[src/rtl/dec_pkg.sv]
// Shared types and helpers for the SECDED syndrome correction stage.
// The optional statistics counters are enabled with the DEC_CORR_STATS_EN macro.
package dec_pkg;

    localparam int unsigned CW_W   = 32;
    localparam int unsigned SYN_W  = 6;
    localparam int unsigned DATA_W = 26;

    typedef logic [CW_W-1:0]   codeword_t;
    typedef logic [SYN_W-1:0]  syndrome_t;
    typedef logic [DATA_W-1:0] data_t;

    typedef enum logic [1:0] {
        ERR_NONE,
        ERR_SINGLE,
        ERR_DOUBLE
    } err_class_e;

    // Gather the non-power-of-two positions 3..31 in ascending order.
    function automatic data_t extract_data(input codeword_t cw);
        data_t       d;
        int unsigned k;
        d = '0;
        k = 0;
        for (int unsigned p = 1; p < CW_W; p++) begin
            if ((p & (p - 1)) != 0) begin
                d[k[4:0]] = cw[p[4:0]];
                k++;
            end
        end
        return d;
    endfunction

endpackage

[src/rtl/dec_err_locator.sv]
// Combinational syndrome classifier producing the error class and single-bit flip mask.
module dec_err_locator
    import dec_pkg::*;
(
    input  syndrome_t  i_syndrome,
    output err_class_e o_class,
    output codeword_t  o_mask
);

    // Overall parity set means an odd error count: flip the Hamming-located bit.
    always_comb begin
        o_class = ERR_NONE;
        o_mask  = '0;
        if (i_syndrome == '0) begin
            o_class = ERR_NONE;
        end else if (i_syndrome[SYN_W-1]) begin
            o_class = ERR_SINGLE;
            o_mask  = CW_W'(1) << i_syndrome[4:0];
        end else begin
            o_class = ERR_DOUBLE;
        end
    end

endmodule

[config.mk]
export PLATFORM = asap7
export DESIGN_NAME = dec_err_locator
export DESIGN_NICKNAME = d
export VERILOG_FILES = /design/src/rtl/dec_pkg.sv /design/src/rtl/dec_err_locator.sv
export SDC_FILE = /design/constraint.sdc
export NUM_CORES = 1
export LEC_CHECK = 0
export BUFFER_PORTS_ARGS = -buffer_cell BUFx2_ASAP7_75t_R
export CAP_MARGIN = 15
export CORE_AREA = 1 1 5.1 5.3
export CORNER = TC
export DETAILED_ROUTE_END_ITERATION = 10
export DIE_AREA = 0 0 6.1 6.3
export MAX_ROUTING_LAYER = M5
export PLACE_DENSITY = 0.8
export SLEW_MARGIN = 0
export SYNTH_ARGS = -nofsm -noshare
export SYNTH_HDL_FRONTEND = slang
export SYNTH_SLANG_ARGS = --single-unit
[constraint.sdc]
# times in ps, capacitances in fF
create_clock -name vclk -period 217
set_input_delay 10.85 -clock vclk [all_inputs]
set_output_delay 10.85 -clock vclk [all_outputs]
set_load 3 [all_outputs]
==> results by group, run 1 <==
STA
  – Slew HR: 82.5%
  – Hold WS: 78.5 ps
  – Final Hold Viols: 0
  – Final worst slack: 55.8 ps
  – Highest clock rate: 6200 MHz
  – Final setup fails: 0
  – Minimum clock period: 161 ps
  – Final Cycle Share: 74.3%
  – Unrepaired setup endpoints after global routing: false
  – Worst-Margin Slew: 56.1 ps
  – Max-slew violations: 0
  – Total Negative Setup Slacks: 0 ps

Run
  – Max-Cap Viols: 0

Layout
  – Sequential cells: 0
  – Post-Layout Cell Count: 120
  – Synth-to-layout area growth: 60.0%
  – Fillers: 111
  – Clock buffer cells: 0
  – Sequential Area: 0 um2
  – Final core occ: 50.9%
  – Layout Nets: 98
  – Final Cell Area: 8.35 um2
  – Layout cell share with drive strength beyond 1: 76.7%
  – Most frequent cells in the layout: BUFx2 (40), AND2x2 (19), AND4x1 (11)
  – # diodes: 0
  – Commonest non-fill, non-tap cell in the layout: BUFx2

Setup path
  – Crit path largest cell delay: 36 ps
  – Critical-path cell list: BUFx2 -> NOR2x2 -> AND3x2 -> AND3x2 -> BUFx2
  – Kind of start point of the critical path: input port
  – WP data required: 206 ps
  – CP max FO: 9
  – Slowest CP cell: AND3x2
  – Critical path class: input port to output port
  – Bufs and invs on worst path: 2
  – CP top delay family: simple AND/OR/NAND/NOR gates
  – Worst EP arrival: 150 ps
  – Worst setup EP type: output port

Pwr
  – Power consumption: 0.0200 mW
  – Power Density: 2390 nW/um2
  – P_leak: 9.43 nW
  – Worst VDD drop: 0.467 mV

Die
  – Boundary Pins: 40
  – Chip Width: 6.10 um
  – # rows: 15
  – Die height: 6.30 um
  – Die footprint: 38.4 um2
  – Initial core utilization: 31.8%
  – Area of the core: 16.4 um2

Place
  – PortBufs: 40
  – Dpl cell area: 8.35 um2
  – GPL Wtd Cong: 0.557
  – DPL Wire Length: 137 um
  – Post-place setup slack: 56.5 ps
  – Placed Cells: 120

Drt
  – Final wirelength: 165 um
  – Vias per cell: 5.44
  – DR pass1 iterations: 2
  – DRC Markers: 0
  – Post-DRT Antenna Nets: 0
  – Starting DRT DRC Count: 7
  – Via count: 653
  – Routed wire per std cell: 1.38 um

Synth
  – Cell taking the most area after synthesis: AND2x2
  – Netlist cell types: 13
  – Post-synthesis cell area: 5.22 um2
  – Register area share after synthesis: 0%
  – Synth area leaders: AND2x2 (32%), AND4x1 (22%), AND3x2 (12%), AND3x1 (6.7%), BUFx6f (5.6%)
  – Share of Yosys cell area claimed by the top area cell type: 31.8%
  – Post-synthesis cell count: 56
  – Yosys Warn Count: 1
  – Net count after synthesis: 62
  – Post-Syn Area per Cell: 0.0932 um2

Min path
  – WHS Endpoint: o_class[0]
  – Hold depth: 2
  – HP Class: input port to output port
  – HP Start: i_syndrome[5]

CTS
  – CTS Hold Buffers Added: 0
  – Resized cells post-CTS: 0
  – Number of setup buffers added after CTS: 0

Status
  – Status: completed

Global route
  – Vias in the first global route: 615
  – All-Layer GR Usage: 6.40%
  – First-pass GRT wire length: 255 um
  – Largest net degree at the start of global routing: 14
  – Grt ovf: 0
==> Yosys cell counts <==
library cell / n
BUFx2: 1
AND5x1: 2
BUFx6f: 2
INVx1: 2
BUFx4f: 1
AND2x2: 19
NOR2x2: 1
AND3x2: 6
INVx2: 3
NOR2x1: 2
BUFx3: 2
AND4x1: 11
AND3x1: 4
==> kinds of logic (layout without fill, tap and decap cells) <==
kind of cell / count (synthesis) / after routing / synth area share [%]
simple gates: 45 / 45 / 82.4
buf+inv: 11 / 45 / 17.6
==> how the worst max path moves through the flow <==
stage	start	endpoint	cells past startpoint
after detailed placement	i_syndrome[2]	o_mask[3]	5
after floorplan	i_syndrome[4]	o_mask[3]	4
after global routing	i_syndrome[1]	o_class[1]	5
after global placement	i_syndrome[2]	o_mask[3]	5
final	i_syndrome[4]	o_mask[3]	5
after CTS	i_syndrome[2]	o_mask[3]	5
==> report_power, final <==
group | total (mW) | switching (mW) | internal, mW
clock | 0 | 0 | 0
combinational | 0.0200 | 0.0130 | 0.00695
sequential | 0 | 0 | 0
==> layout make-up <==
cell class	count	area (um2)	share of cell area, %
repair buffers	40	2.92	34.9
inverters	5	0.262	3.14
well taps	30	0.875	10.5
multi-input cells	45	4.30	51.5
==> metal layers <==
metal  up-vias  routed length (um)  GRT usage, %
M1         263                   -             -
M2         318                  65          12.5
M3          53                  66          7.49
M4          19                  17          1.61
M5           0                  16          2.94
M6           0                   0             -
M7           -                   0             -
Power figures use the tool's default switching activity.
==> run 2: changes to the inputs <==
--- a/config.mk
+++ b/config.mk
@@ -12,7 +12,7 @@
 export DETAILED_ROUTE_END_ITERATION = 10
 export DIE_AREA = 0 0 6.1 6.3
 export MAX_ROUTING_LAYER = M5
-export PLACE_DENSITY = 0.8
+export PLACE_DENSITY = 0.83
 export SLEW_MARGIN = 0
 export SYNTH_ARGS = -nofsm -noshare
 export SYNTH_HDL_FRONTEND = slang
==> constraint.sdc (replaced) <==
# times in ps, capacitances in fF
create_clock -name vclk -period 140
set_input_delay 7 -clock vclk [all_inputs]
set_output_delay 7 -clock vclk [all_outputs]
set_load 3 [all_outputs]
==> run 2 against run 1 <==
  * Core utilization is 7.7 points higher
  * Power increased by 100%
  * Flip-flop and latch count did not move
  * Wire length increased by 6.7%
  * Hold slack got worse by 19 ps
  * Worst setup slack got worse by 55 ps
  * Global-route usage rose by 0.72 points
  * Clock-buffer cell count did not move
==> results by group, run 2 (synthesis results as in run 1) <==
Status
  – Status: completed

Layout
  – Sequential Area: 0 um2
  – Clock buffer cells: 0
  – Final core occ: 58.7%
  – Commonest non-fill, non-tap cell in the layout: BUFx2
  – Synth-to-layout area growth: 84.3%
  – Layout cell share with drive strength beyond 1: 84.8%
  – Layout Nets: 107
  – Most frequent cells in the layout: BUFx2 (31), AND2x2 (17), BUFx3 (16)
  – Sequential cells: 0
  – # diodes: 0

Die
  – # rows: 15
  – Chip Width: 6.10 um
  – Area of the core: 16.4 um2
  – Die height: 6.30 um
  – Initial core utilization: 31.8%
  – Boundary Pins: 40
  – Die footprint: 38.4 um2

STA
  – Highest clock rate: 7190 MHz
  – Unrepaired setup endpoints after global routing: false
  – Minimum clock period: 139 ps
  – Max-slew violations: 0
  – Slew HR: 89.4%
  – Final setup fails: 0
  – Final Cycle Share: 99.4%
  – Worst-Margin Slew: 33.8 ps
  – Final Hold Viols: 0
  – Total Negative Setup Slacks: 0 ps

Pwr
  – Power Density: 4180 nW/um2
  – Worst VDD drop: 0.773 mV
  – Power consumption: 0.0402 mW
  – P_leak: 11.5 nW

Drt
  – DR pass1 iterations: 2
  – Routed wire per std cell: 1.36 um
  – Vias per cell: 5.68
  – Via count: 733
  – DRC Markers: 0
  – Final wirelength: 176 um
  – Post-DRT Antenna Nets: 0
  – Starting DRT DRC Count: 12

Global route
  – Largest net degree at the start of global routing: 11
  – Grt ovf: 0
  – All-Layer GR Usage: 7.12%
  – First-pass GRT wire length: 287 um
  – Vias in the first global route: 649

Setup path
  – Slowest CP cell: AND5x1
  – Worst EP arrival: 132 ps
  – Kind of start point of the critical path: input port
  – CP max FO: 5
  – WP data required: 133 ps
  – Critical path class: input port to output port
  – Worst setup EP type: output port
  – Crit path largest cell delay: 42 ps
  – Critical-path cell list: BUFx3 -> INVx3 -> AND2x2 -> AND5x1 -> BUFx2

Place
  – PortBufs: 40
  – DPL Wire Length: 150 um
  – GPL Wtd Cong: 0.580

CTS
  – Number of setup buffers added after CTS: 0
  – CTS Hold Buffers Added: 0

Min path
  – HP Class: input port to output port

Run
  – Max-Cap Viols: 0
## run 2: changes by cell type in the layout (fill, tap and decap cells not counted), sizes merged
cell  change
BUF       +9
## run 2: timing repair
item	4_1_cts	5_1_grt
pin swaps	6	1
gates resized for setup	8	12
setup endpoints to repair	21	14
## run 2: final cells by class
class,count,area [um2]
fillers,105,6.78
well taps,30,0.875
repair buffers,49,3.92
multi-input cells,45,4.52
inverters,5,0.306
## run 2: through the flow
step / area, um2 / setup WS [ps] / instances / hold slack [ps]
2_1_floorplan: 5.22 / 24.8 / 56 / 33.0
6_report: 9.62 / 0.843 / 129 / 59.3
3_3_place_gp: 9.14 / -7.69 / 129 / 64.6
4_1_cts: 9.30 / -2.11 / 129 / 65.6
5_1_grt: 9.62 / 0.0308 / 129 / 61.4
3_5_place_dp: 9.14 / -9.32 / 129 / 65.5
## run 2: path summary, 6_finish.rpt
path | start | endpoint | slack, ps | depth (start not counted)
max | i_syndrome[3] | o_mask[23] | 0.8 | 5
min | i_syndrome[5] | o_class[0] | 59 | 2
## run 2: critical path: cells and delay by family
family        cells  cell delay, ps
simple gates      2              67
buf+inv           3              57
## run 2: report_power, final
group | internal, mW | total (mW) | switching, mW | leakage (nW)
clock network | 0 | 0 | 0 | 0
registers | 0 | 0 | 0 | 0
logic | 0.0177 | 0.0402 | 0.0226 | 11.5
total | 0.0177 | 0.0402 | 0.0226 | 11.5
## run 2: layer usage
metal  vias to the layer above  routed length (um)  track usage [%]
M1                         281                   -                -
M2                         362                  61             11.3
M3                          68                  85             11.8
M4                          22                  17             1.61
M5                           0                  12             1.63
M6                           0                   0                -
M7                           -                   0                -
==> run 3: changes to the inputs <==
--- a/config.mk
+++ b/config.mk
@@ -12,7 +12,7 @@
 export DETAILED_ROUTE_END_ITERATION = 10
 export DIE_AREA = 0 0 6.1 6.3
 export MAX_ROUTING_LAYER = M5
-export PLACE_DENSITY = 0.83
+export PLACE_DENSITY = 0.8
 export SLEW_MARGIN = 0
 export SYNTH_ARGS = -nofsm -noshare
 export SYNTH_HDL_FRONTEND = slang
==> constraint.sdc (replaced) <==
# times in ps, capacitances in fF
create_clock -name vclk -period 150
set_input_delay 7.5 -clock vclk [all_inputs]
set_output_delay 7.5 -clock vclk [all_outputs]
set_load 3 [all_outputs]
==> run 3 against run 2 <==
  * Critical path depth stayed put
  * Cell count is 0.78% lower
  * Worst setup slack better by 3.5 ps
  * Wire length is 2.8% lower
  * Clock-buffer cell count stayed put
  * Critical path type unchanged
  * Largest cell class unchanged
==> results by group, run 3 (synthesis results as in run 1) <==
Layout
  – Final Cell Area: 9.19 um2
  – Post-Layout Cell Count: 128
  – Synth-to-layout area growth: 76.0%
  – Most frequent cells in the layout: BUFx2 (37), AND2x2 (19), BUFx3 (10)
  – Sequential cells: 0
  – Clock buffer cells: 0
  – Final core occ: 56.0%
  – # diodes: 0
  – Sequential Area: 0 um2
  – Commonest non-fill, non-tap cell in the layout: BUFx2
  – Layout cell share with drive strength beyond 1: 80.6%
  – Layout Nets: 106

Setup path
  – Worst setup EP type: output port
  – Bufs and invs on worst path: 3
  – Crit path largest cell delay: 40 ps
  – CP top delay family: simple AND/OR/NAND/NOR gates
  – Critical-path cell list: BUFx2 -> INVx2 -> AND4x2 -> AND3x2 -> BUFx2
  – WP data required: 143 ps
  – CP max FO: 5
  – Worst EP arrival: 138 ps
  – Kind of start point of the critical path: input port
  – Critical path class: input port to output port
  – Crit-path most repeated cell: BUFx2
  – Slowest CP cell: AND4x2

STA
  – Unrepaired setup endpoints after global routing: false
  – Minimum clock period: 146 ps
  – Final Cycle Share: 97.1%
  – Final Hold Viols: 0
  – Final worst slack: 4.37 ps
  – Hold WS: 74.7 ps
  – Max-slew violations: 0
  – Highest clock rate: 6870 MHz
  – Final setup fails: 0
  – Worst-Margin Slew: 50.0 ps
  – Total Negative Setup Slacks: 0 ps
  – Slew HR: 84.4%

Min path
  – Hold depth: 3
  – HP Class: input port to output port
  – WHS Endpoint: o_mask[29]
  – HP Start: i_syndrome[0]

Drt
  – Routed wire per std cell: 1.34 um
  – Via count: 675
  – Vias per cell: 5.27
  – DRC Markers: 0
  – DR pass1 iterations: 2
  – M2 WL: 65 um
  – M4 wire len: 17 um
  – Post-DRT Antenna Nets: 0
  – Starting DRT DRC Count: 14
  – M3 wire length: 75 um
  – Final wirelength: 171 um

Die
  – Die footprint: 38.4 um2
  – Initial core utilization: 31.8%
  – # rows: 15
  – Boundary Pins: 40
  – Die height: 6.30 um
  – Area of the core: 16.4 um2
  – Chip Width: 6.10 um

Pwr
  – Worst VDD drop: 0.769 mV
  – Power consumption: 0.0349 mW
  – Power Density: 3800 nW/um2
  – P_leak: 10.6 nW

Global route
  – First-pass GRT wire length: 269 um
  – Vias in the first global route: 637
  – Grt ovf: 0
  – Largest net degree at the start of global routing: 10
  – All-Layer GR Usage: 6.67%

Place
  – GPL Wtd Cong: 0.555
  – PortBufs: 40
  – DPL Wire Length: 143 um
  – Placed Cells: 128
  – Dpl cell area: 9.11 um2
  – Post-place setup slack: -1.47 ps

Status
  – Status: completed

Run
  – Max-Cap Viols: 0

CTS
  – CTS Hold Buffers Added: 0
  – Number of setup buffers added after CTS: 0
==> run 3: changes by cell type in the layout (fill, tap and decap cells not counted), sizes merged <==
| cell | previous run | this run |
|---|---|---|
| BUF | 49 | 48 |
==> run 3: report_power, final <==
group | total, mW | internal, mW | switching (mW)
logic | 0.0349 | 0.0148 | 0.0200
registers | 0 | 0 | 0
clock network | 0 | 0 | 0
total | 0.0349 | 0.0148 | 0.0200
==> run 3: how the worst max path moves through the flow <==
stage	startpoint	endpoint	slack, ps	depth (start not counted)
after detailed placement	i_syndrome[4]	o_mask[15]	-1	5
after global placement	i_syndrome[2]	o_mask[19]	-0.5	5
after floorplan	i_syndrome[4]	o_mask[3]	34	4
final	i_syndrome[3]	o_mask[19]	4	5
after CTS	i_syndrome[2]	o_mask[27]	0.8	5
after global routing	i_syndrome[3]	o_mask[19]	0.5	5
==> run 3: cell type report <==
cell class | count | area (um2)
well taps | 30 | 0.875
repair buffers | 48 | 3.72
fillers | 118 | 7.22
inverters | 5 | 0.262
multi-input cells | 45 | 4.33
==> run 3: routing by layer <==
metal  global-route usage, %  part of all wire, %  up-vias
M1                         -                    -      279
M2                      12.0                   38      325
M3                      9.36                   44       52
M4                      1.72                  9.9       19
M5                      2.07                  7.0        0
M6                         -                    0        0
M7                         -                    0        -
==> run 3: timing repair <==
item	in CTS	in global routing
pin swaps	2	1
resized for setup	1	4
endpoints found under the hold margin	0	0
setup endpoints to repair	3	3
